**src/rtl/pcileech_ft601_rx_decode.sv**
```systemverilog
// pcileech_ft601_rx_decode
//   Receive-side command decoder for the FT601 RX word stream. Incoming 32-bit
//   words are paired into 64-bit commands {header, payload}. A header whose
//   top byte is 8'h77 is steered by its type field to the TLP queue, the CFG
//   queue or the loopback strobe. The FT601 side cannot be stalled, so each
//   queue drops commands on overflow and drops are counted.
//
// Ports
//   clk_i         FT601 clock, all logic on the rising edge
//   rst_ni        asynchronous active-low reset
//   rx_data_i     32-bit word from the FT601 controller
//   rx_wren_i     rx_data_i valid this cycle (no backpressure)
//   tlp_data_o    [31:0] payload, [32] first, [33] last
//   tlp_valid_o   tlp_data_o valid
//   tlp_ready_i   TLP consumer accepts on valid & ready
//   cfg_data_o    {header, payload}
//   cfg_valid_o   cfg_data_o valid
//   cfg_ready_i   CFG consumer accepts on valid & ready
//   loop_data_o   loopback payload
//   loop_valid_o  one-cycle loopback strobe
//   drop_cnt_o    saturating count of commands dropped on overflow
//   err_magic_o   one-cycle pulse on a header with a bad magic byte

// First-word-fall-through queue with a registered output stage.
// Occupancy includes the output register, so DEPTH entries are held in total.
module pcileech_ft601_rx_decode_fifo #(
    parameter int W     = 32,
    parameter int DEPTH = 16
) (
    input  logic         clk_i,
    input  logic         rst_ni,
    input  logic         push_i,
    input  logic [W-1:0] push_data_i,
    input  logic         ready_i,
    output logic [W-1:0] data_o,
    output logic         valid_o,
    output logic         drop_o
);
    localparam int AW = $clog2(DEPTH);

    logic [W-1:0]  mem_q [DEPTH];
    logic [AW-1:0] wptr_q, rptr_q;
    logic [AW:0]   cnt_q;
    logic [AW:0]   occ;
    logic [W-1:0]  out_q;
    logic          out_vld_q;
    logic          pop, full, wr, load;

    assign pop  = out_vld_q & ready_i;
    assign occ  = cnt_q + {{AW{1'b0}}, out_vld_q};
    assign full = (occ == (AW+1)'(DEPTH));
    // A push into a full queue is accepted when the same cycle frees a slot.
    assign wr     = push_i & (~full | pop);
    assign drop_o = push_i & full & ~pop;
    // Refill the output register whenever it is empty or being consumed.
    assign load = (cnt_q != '0) & (~out_vld_q | pop);

    always_ff @(posedge clk_i) begin
        if (wr) mem_q[wptr_q] <= push_data_i;
    end

    always_ff @(posedge clk_i or negedge rst_ni) begin
        if (!rst_ni) begin
            wptr_q    <= '0;
            rptr_q    <= '0;
            cnt_q     <= '0;
            out_q     <= '0;
            out_vld_q <= 1'b0;
        end else begin
            if (wr)   wptr_q <= wptr_q + 1'b1;
            if (load) rptr_q <= rptr_q + 1'b1;
            cnt_q <= cnt_q + {{AW{1'b0}}, wr} - {{AW{1'b0}}, load};
            if (load) begin
                out_q     <= mem_q[rptr_q];
                out_vld_q <= 1'b1;
            end else if (pop) begin
                out_vld_q <= 1'b0;
            end
        end
    end

    assign data_o  = out_q;
    assign valid_o = out_vld_q;
endmodule

module pcileech_ft601_rx_decode #(
    parameter int TLP_DEPTH   = 16,
    parameter int CFG_DEPTH   = 4,
    parameter int TIMEOUT_CYC = 1024
) (
    input  logic        clk_i,
    input  logic        rst_ni,
    input  logic [31:0] rx_data_i,
    input  logic        rx_wren_i,
    output logic [33:0] tlp_data_o,
    output logic        tlp_valid_o,
    input  logic        tlp_ready_i,
    output logic [63:0] cfg_data_o,
    output logic        cfg_valid_o,
    input  logic        cfg_ready_i,
    output logic [31:0] loop_data_o,
    output logic        loop_valid_o,
    output logic [15:0] drop_cnt_o,
    output logic        err_magic_o
);
    localparam int TW = $clog2(TIMEOUT_CYC + 1);

    typedef enum logic {IDLE, HAVE_LO} state_t;

    state_t        state_q, state_d;
    logic [31:0]   lo_q, lo_d;
    logic [TW-1:0] tmo_q, tmo_d;
    logic          err_q, err_d;
    logic          dec_tlp_q, dec_tlp_d;
    logic          dec_cfg_q, dec_cfg_d;
    logic          dec_loop_q, dec_loop_d;
    logic [31:0]   dec_hdr_q, dec_lo_q;
    logic          loop_vld_q;
    logic [31:0]   loop_data_q;
    logic [15:0]   drop_q;
    logic          tlp_drop, cfg_drop;

    always_comb begin
        state_d    = state_q;
        lo_d       = lo_q;
        tmo_d      = tmo_q;
        err_d      = 1'b0;
        dec_tlp_d  = 1'b0;
        dec_cfg_d  = 1'b0;
        dec_loop_d = 1'b0;
        case (state_q)
            IDLE: begin
                tmo_d = '0;
                if (rx_wren_i) begin
                    lo_d    = rx_data_i;
                    state_d = HAVE_LO;
                end
            end
            HAVE_LO: begin
                if (rx_wren_i) begin
                    tmo_d = '0;
                    if (rx_data_i[31:24] == 8'h77) begin
                        state_d    = IDLE;
                        // Unknown types are legal headers: consumed, not counted.
                        dec_tlp_d  = (rx_data_i[19:16] == 4'h1);
                        dec_cfg_d  = (rx_data_i[19:16] == 4'h3);
                        dec_loop_d = (rx_data_i[19:16] == 4'h4);
                    end else begin
                        // Resync by one word: the bad header becomes the new LO.
                        err_d = 1'b1;
                        lo_d  = rx_data_i;
                    end
                end else if (tmo_q == TW'(TIMEOUT_CYC - 1)) begin
                    state_d = IDLE;
                    tmo_d   = '0;
                end else begin
                    tmo_d = tmo_q + 1'b1;
                end
            end
            default: state_d = IDLE;
        endcase
    end

    always_ff @(posedge clk_i or negedge rst_ni) begin
        if (!rst_ni) begin
            state_q     <= IDLE;
            lo_q        <= '0;
            tmo_q       <= '0;
            err_q       <= 1'b0;
            dec_tlp_q   <= 1'b0;
            dec_cfg_q   <= 1'b0;
            dec_loop_q  <= 1'b0;
            dec_hdr_q   <= '0;
            dec_lo_q    <= '0;
            loop_vld_q  <= 1'b0;
            loop_data_q <= '0;
            drop_q      <= '0;
        end else begin
            state_q    <= state_d;
            lo_q       <= lo_d;
            tmo_q      <= tmo_d;
            err_q      <= err_d;
            dec_tlp_q  <= dec_tlp_d;
            dec_cfg_q  <= dec_cfg_d;
            dec_loop_q <= dec_loop_d;
            dec_hdr_q  <= rx_data_i;
            dec_lo_q   <= lo_q;
            loop_vld_q <= dec_loop_q;
            if (dec_loop_q) loop_data_q <= dec_lo_q;
            // At most one queue is pushed per cycle, so one increment suffices.
            if ((tlp_drop | cfg_drop) && drop_q != 16'hFFFF) drop_q <= drop_q + 1'b1;
        end
    end

    pcileech_ft601_rx_decode_fifo #(.W(34), .DEPTH(TLP_DEPTH)) u_tlp_q (
        .clk_i       (clk_i),
        .rst_ni      (rst_ni),
        .push_i      (dec_tlp_q),
        .push_data_i ({dec_hdr_q[1], dec_hdr_q[0], dec_lo_q}),
        .ready_i     (tlp_ready_i),
        .data_o      (tlp_data_o),
        .valid_o     (tlp_valid_o),
        .drop_o      (tlp_drop)
    );

    pcileech_ft601_rx_decode_fifo #(.W(64), .DEPTH(CFG_DEPTH)) u_cfg_q (
        .clk_i       (clk_i),
        .rst_ni      (rst_ni),
        .push_i      (dec_cfg_q),
        .push_data_i ({dec_hdr_q, dec_lo_q}),
        .ready_i     (cfg_ready_i),
        .data_o      (cfg_data_o),
        .valid_o     (cfg_valid_o),
        .drop_o      (cfg_drop)
    );

    assign loop_data_o  = loop_data_q;
    assign loop_valid_o = loop_vld_q;
    assign drop_cnt_o   = drop_q;
    assign err_magic_o  = err_q;
endmodule

```
**config.mk**
```make
export PLATFORM = asap7
export DESIGN_NAME = pcileech_ft601_rx_decode
export DESIGN_NICKNAME = d
export VERILOG_FILES = /design/src/rtl/pcileech_ft601_rx_decode.sv
export SDC_FILE = /design/constraint.sdc
export NUM_CORES = 1
export LEC_CHECK = 0
export ABC_CLOCK_PERIOD_IN_PS = 330
export BUFFER_PORTS_ARGS = -buffer_cell BUFx2_ASAP7_75t_R
export CAP_MARGIN = 25
export CORE_ASPECT_RATIO = 1.4
export CORE_MARGIN = 2
export CORE_UTILIZATION = 62
export CORNER = BC
export DETAILED_ROUTE_END_ITERATION = 10
export GPL_TIMING_DRIVEN = 0
export PLACE_DENSITY = 0.92
export SYNTH_ARGS = -nofsm -noshare
export SYNTH_HDL_FRONTEND = slang
export SYNTH_HIERARCHICAL = 1
export SYNTH_MINIMUM_KEEP_SIZE = 0
export SYNTH_SLANG_ARGS = --single-unit
```
**constraint.sdc**
```tcl
# times in ps, capacitances in fF
create_clock -name clk_i -period 330 [get_ports clk_i]
set_clock_uncertainty 10 [all_clocks]
set_input_delay 49.5 -clock clk_i [delete_from_list [all_inputs] [get_ports clk_i]]
set_output_delay 49.5 -clock clk_i [all_outputs]
set_load 2 [all_outputs]
```
==> flow_summary.yaml, run 1 <==
min_path:
  hold_class: "primary input to register"
placement:
  place_inst: 6288
  place.gp.congestion: 0.658
  port_buffers: 186
  placed_cell_area_um2: 750
  post-dp-hpwl_um: 14700
  pre_cts_slack_ps: 10.7
timing:
  hold_violations: 0
  final.setup.worst_slack_ps: 0.654
  post-route-period-util_pct: 99.8
  rsz0062_at_grt: "no"
  clock.fmax_mhz: 3040
  report.final.slew_viol_count: 0
  relSlewSlack_pct: 32.1
  worst_pin_slew_ps: 217
  layout_min_cycle_time_ps: 329
  setup_viol: 0
yosys:
  seq_area_frac_synth_pct: 47.7
  synth_cells: 5453
  netlist_area_um2: 713
  async_flop_share_pct: 26.0
  synth.top_cell.area_share_pct: 32.7
  synth_seq_cells: 1081
  yosys_warnings: 34
  synth_top_flop_cell: "DFFHQNx1"
  synth_cell_types: 42
  synth_commonest_cells: "818 x INVx1, 800 x DFFHQNx1, 679 x AO21x1, 448 x NAND2x1, 433 x OA21x2"
  post_synth_main_area_contributors: "DFFHQNx1 33%, DFFASRHQNx1 15%, AO21x1 8.3%"
  yosysMostFrequentCell: "INVx1"
  postSynthAreaPerCell_um2: 0.131
  synth_largest_area_cell: "DFFHQNx1"
critical_path:
  cp.required_ps: 391
  critPathKind: "register to register"
  cp-start-kind: "register"
  endpoint_kind: "register"
  cp_max_fo: 10
  cp.arrival_ps: 390
route:
  routedWlPerCell_um: 3.07
  vias: 54300
  drt_first_pass_iters: 5
  drt_first_iter_violations: 1587
  routed_wl_um: 20100
  postRouteAntennaNets: 0
  drcViolationCount: 0
  via_per_inst: 8.30
grt:
  grt.busiest_layer: "M3"
  grt_pass1_wl_um: 28600
  grt_max_degree: 100
  gr-usage-m4_pct: 4.32
  grtUsagem2_pct: 29.4
  grt_pass1_vias: 48300
  use_m3_pct: 36.0
  grt.overflow.total: 0
  grt_usage_pct: 16.0
power_and_ir_drop:
  powerDensity_mw_per_mm2: 18900
  power_leakage_nw: 486
  power_w: 0.0148
  irDropWorstVdd_v: 0.00861
cts:
  numClockSinks: 1081
  clock_latency_ps: 87
  cts-root-buf: "BUFx8"
  cts_made_buffers: 49
  path_clk_slew_ps: 17
  tritoncts: "built"
  clk_path_buf_depth: 3
  cts.htree.levels: 2
die:
  initial_core_util_pct: 62.9
  rows: 147
  io_pins: 187
  die_y_um: 44.1
  die_x_um: 32.7
  dieArea_mm2: 0.00144
  core_mm2: 0.00113
cells_and_area:
  finish.instance_area_um2: 784
  areaGrowthSynthToFinish_pct: 10.0
  finalNetCount: 6181
  drive_gt1_share_pct: 30.4
  final_cells: 6549
  antennaDiodeCount: 0
flow_run:
  maxCapViolCount: 0
status:
  outcome: "complete, no violations"
[worst max-delay path, cell delays in order, from the launching register on]
cell and delay (ps):
DFFASRHQNx1 59, AND4x1 40, AOI21x1 29, BUFx2 37, BUFx2 33, AND2x2 24, FAx1 19, INVx1 14
AND4x1 14, OR3x1 21, INVx1 7
[cells in the final DEF, fill, tap and decap left out, types with 85 or more instances in the layout]
cell type	n
TIEHIx1	281
AND3x1	291
INVx1	818
AND4x1	159
DFFHQNx1	800
OR4x1	85
BUFx2	763
AND2x2	204
OA211x2	217
DFFASRHQNx1	281
NAND2x1	448
NOR2x1	115
AO21x1	679
OR3x1	174
OA21x2	433
[where the power goes]
part / total, W / switching, W / internal (W)
combinational: 0.00595 / 0.00333 / 0.00262
sequential: 0.00541 / 0.000211 / 0.00519
clock: 0.00342 / 0.00176 / 0.00167
[routing by layer]
layer  vias to the layer above  wire length [µm]
M7                           -                40
M6                          10                25
M5                          32              1570
M4                         889              2890
M3                        5638             10500
M2                       28600              5100
M1                       19100                 -
[cell families after synthesis]
kind of cell | Yosys count | share of synthesized area [%]
and+or+nand+nor | 1534 | 19.5
AOI/OAI and AO/OA | 1516 | 21.8
buffers and inverters | 1285 | 10.2
DFF | 1081 | 47.7
xor gates and xnor gates | 32 | 0.722
other | 3 | 0.0184
adders and majority gates | 2 | 0.0573
[through the flow]
step	utilization, %	setup TNS [ps]	hold slack [ps]
after floorplan	-	0	22.5
after global placement	66.1	-25899	23.2
after detailed placement	66.2	0	23.6
after CTS	69.1	0	0.0597
after global routing	69.2	0	2.71
final	69.2	0	6.74
[registers in the layout, summed over array words and instances (netlist names), 5 cells and up]
name	cells
u_tlp_q/mem_q	544
dec_lo_q	32
u_tlp_q/data_o	34
loop_data_o	32
tmo_q	11
u_cfg_q/data_o	64
u_tlp_q/cnt_q	5
drop_cnt_o	16
lo_q	32
u_cfg_q/mem_q	256
dec_hdr_q	32
[cell type report]
| class | count | area [µm²] |
|---|---|---|
| clock inverters | 18 | 2.46 |
| flip-flops and latches | 1081 | 340 |
| inverters | 818 | 35.8 |
| plain buffers | 467 | 36.9 |
| fillers | 4983 | 350 |
| clock buffers | 72 | 19.0 |
| repair buffers | 360 | 27.1 |
| multi-input cells | 3084 | 300 |
| tie cells | 281 | 12.3 |
| well taps | 368 | 10.7 |
[repair_timing]
action                                 4_1_cts  5_1_grt
setup buffers                                0        3
resized for setup                            0        0
hold buffers                               167        1
endpoints found under the hold margin      174        1
setup endpoints to repair                    0        1
[path summary, 6_finish.rpt]
check | from | endpoint | slack [ps] | cells past startpoint
min | rx_data_i[18] | dec_hdr_q[18] | 7 | 5
max in group asynchronous | rst_ni | drop_cnt_o[12] | 135 | 7
min reg2reg | lo_q[11] | dec_lo_q[11] | 21 | 1
max reg2reg | u_tlp_q/cnt_q[3] | u_tlp_q/cnt_q[4] | 0.7 | 10
max | u_tlp_q/cnt_q[3] | u_tlp_q/cnt_q[4] | 0.7 | 10
min in group asynchronous | rst_ni | dec_hdr_q[0] | 18 | 6
Power figures use the tool's default switching activity.
==> inputs of run 2 (changes only) <==
--- a/config.mk
+++ b/config.mk
@@ -6,15 +6,15 @@
 export NUM_CORES = 1
 export LEC_CHECK = 0
 export ABC_CLOCK_PERIOD_IN_PS = 330
-export BUFFER_PORTS_ARGS = -buffer_cell BUFx2_ASAP7_75t_R
 export CAP_MARGIN = 25
 export CORE_ASPECT_RATIO = 1.4
 export CORE_MARGIN = 2
-export CORE_UTILIZATION = 62
+export CORE_UTILIZATION = 63
 export CORNER = BC
 export DETAILED_ROUTE_END_ITERATION = 10
+export DONT_BUFFER_PORTS = 1
 export GPL_TIMING_DRIVEN = 0
-export PLACE_DENSITY = 0.92
+export PLACE_DENSITY = 0.91
 export SYNTH_ARGS = -nofsm -noshare
 export SYNTH_HDL_FRONTEND = slang
 export SYNTH_HIERARCHICAL = 1
==> flow_summary.yaml, run 2 (synthesis gave the netlist of run 1 again) <==
status:
  violations: "slew limit"
  outcome: "finished, violations left"
timing:
  layout_min_cycle_time_ps: 327
  relSlewSlack_pct: -2.22
  report.final.slew_viol_count: 19
  clock.fmax_mhz: 3060
  rsz0062_at_grt: "no"
  setup_viol: 0
  worst_pin_slew_ps: 327
  post-route-period-util_pct: 99.0
  hold_violations: 0
  fin_tns_setup_ps: 0
die:
  dieArea_mm2: 0.00142
  die_y_um: 43.8
  core_mm2: 0.00112
  die_x_um: 32.4
  rows: 146
  initial_core_util_pct: 63.8
  io_pins: 187
grt:
  grt_pass1_vias: 48200
  grt_max_degree: 158
  gr-usage-m4_pct: 4.81
  grt.overflow.total: 0
  grt_pass1_wl_um: 28900
  use_m3_pct: 37.0
  grt_usage_pct: 16.5
  grt.busiest_layer: "M3"
  grtUsagem2_pct: 30.0
critical_path:
  max_stage_delay_ps: 61
  cp_max_fo: 10
  cp.required_ps: 385
  crit_slowest_cell: "DFFASRHQNx1"
  cp.arrival_ps: 382
  endpoint_kind: "register"
  critPathKind: "register to register"
  cp-start-kind: "register"
  cp_cell_sequence: "OR4x1, NOR2x1, BUFx2, OA21x2, NOR2x1, BUFx2, OR5x1, NAND2x1, AND2x2"
cts:
  tritoncts: "built"
  cts_made_buffers: 49
  clk_path_buf_depth: 3
  numClockSinks: 1081
  cts.htree.levels: 2
  path_clk_slew_ps: 21
  clock_latency_ps: 86
  cts-root-buf: "BUFx8"
cells_and_area:
  top_register: "u_tlp_q/mem_q"
  final_cells: 6399
  largest_reg_flops: 544
  layout.cells.most_common_list: "818 x INVx1, 800 x DFFHQNx1, 679 x AO21x1, 604 x BUFx2, 448 x NAND2x1"
  drive_gt1_share_pct: 28.7
  layout_commonest_cell: "INVx1"
  antennaDiodeCount: 0
  areaGrowthSynthToFinish_pct: 8.45
  finalNetCount: 6033
  finish.instance_area_um2: 773
route:
  drt_first_iter_violations: 1517
  postRouteAntennaNets: 0
  vias: 54000
  via_per_inst: 8.44
  routed_wl_um: 20400
  drcViolationCount: 0
  routedWlPerCell_um: 3.19
  drt_first_pass_iters: 6
power_and_ir_drop:
  irDropWorstVdd_v: 0.00804
  powerDensity_mw_per_mm2: 18800
  clkPwrFrac_pct: 23.4
  power_frac_comb_pct: 39.5
  power.switching_w: 0.00526
  internal_power_w: 0.00928
  swShare_pct: 36.2
  seq_power_share_pct: 37.1
  power_leakage_nw: 478
placement:
  placed_cell_area_um2: 736
  place.gp.congestion: 0.693
  place_inst: 6098
  port_buffers: 0
  post-dp-hpwl_um: 14700
min_path:
  hold_class: "primary input to register"
flow_run:
  maxCapViolCount: 0
==> run 2: cell count changes in the layout (fill, tap and decap cells not counted), sizes merged <==
cell and change:
BUF -150, CKINVDC -2, INV +4
==> run 2: final timing paths <==
| path | start | endpoint | slack, ps | cells after the start |
|---|---|---|---|---|
| min in group asynchronous | rst_ni | u_tlp_q/data_o[29] | 11 | 4 |
| hold reg to reg | lo_q[4] | dec_lo_q[4] | 17 | 1 |
| setup / recovery | u_cfg_q/cnt_q[0] | drop_cnt_o[7] | 3 | 9 |
| hold / removal | rx_data_i[15] | dec_hdr_q[15] | 5 | 5 |
| max in group asynchronous | rst_ni | lo_q[29] | 144 | 6 |
| setup reg to reg | u_cfg_q/cnt_q[0] | drop_cnt_o[7] | 3 | 9 |
==> run 2: routing by layer <==
metal  routed length [µm]  up-vias  part of all wire (%)
M3                  10500     5625                    52
M4                   3050      900                    15
M1                      -    18800                     -
M7                     96        -                  0.47
M2                   5040    28600                    25
M5                   1630       42                   8.0
M6                     33       35                  0.16
==> run 2: final cells by class <==
| type | instances | area [µm²] |
|---|---|---|
| Clock inverter | 20 | 2.19 |
| Buffer | 467 | 36.9 |
| Inverter | 818 | 35.8 |
| Sequential cell | 1081 | 340 |
| Timing Repair Buffer | 212 | 16.5 |
| Fill cell | 4950 | 345 |
| Clock buffer | 70 | 18.7 |
| Tie cell | 281 | 12.3 |
| Multi-Input combinational cell | 3084 | 300 |
| Tap cell | 366 | 10.7 |
==> run 2: through the flow <==
step | total power [W] | utilization, % | setup WS [ps] | hold WS, ps
global placement | 0.0109 | 65.8 | 14.1 | 23.4
global route | 0.0147 | 69.2 | 3.15 | 0.867
detailed placement | 0.0110 | 65.9 | 9.16 | 23.7
finish | 0.0145 | 69.2 | 3.39 | 5.48
floorplan | 0.00995 | - | 39.2 | 22.5
CTS | 0.0143 | 69.1 | 6.49 | 0.0584
==> run 2: power by group through the flow <==
| stage | Clock [W] | Sequential (W) | Combinational (W) |
|---|---|---|---|
| final | 0.00340 | 0.00540 | 0.00574 |
| after global routing | 0.00349 | 0.00540 | 0.00584 |
| after CTS | 0.00336 | 0.00540 | 0.00556 |
| after detailed placement | 0 | 0.00555 | 0.00547 |
| after global placement | 0 | 0.00554 | 0.00540 |
| after floorplan | 0 | 0.00551 | 0.00444 |
==> run 2: worst max-delay path, delay by kind of cell (launching register included) <==
family	cells	cell delay, ps
and+or+nand+nor	6	141
buffers and inverters	2	62
DFF	1	61
AOI/OAI and AO/OA	1	25
==> run 2: what timing repair did <==
action / 4_1_cts / 5_1_grt
setup buffers: 0 / 7
endpoints found under the hold margin: 221 / 1
setup endpoints to repair: 0 / 4
hold buffers: 202 / 1
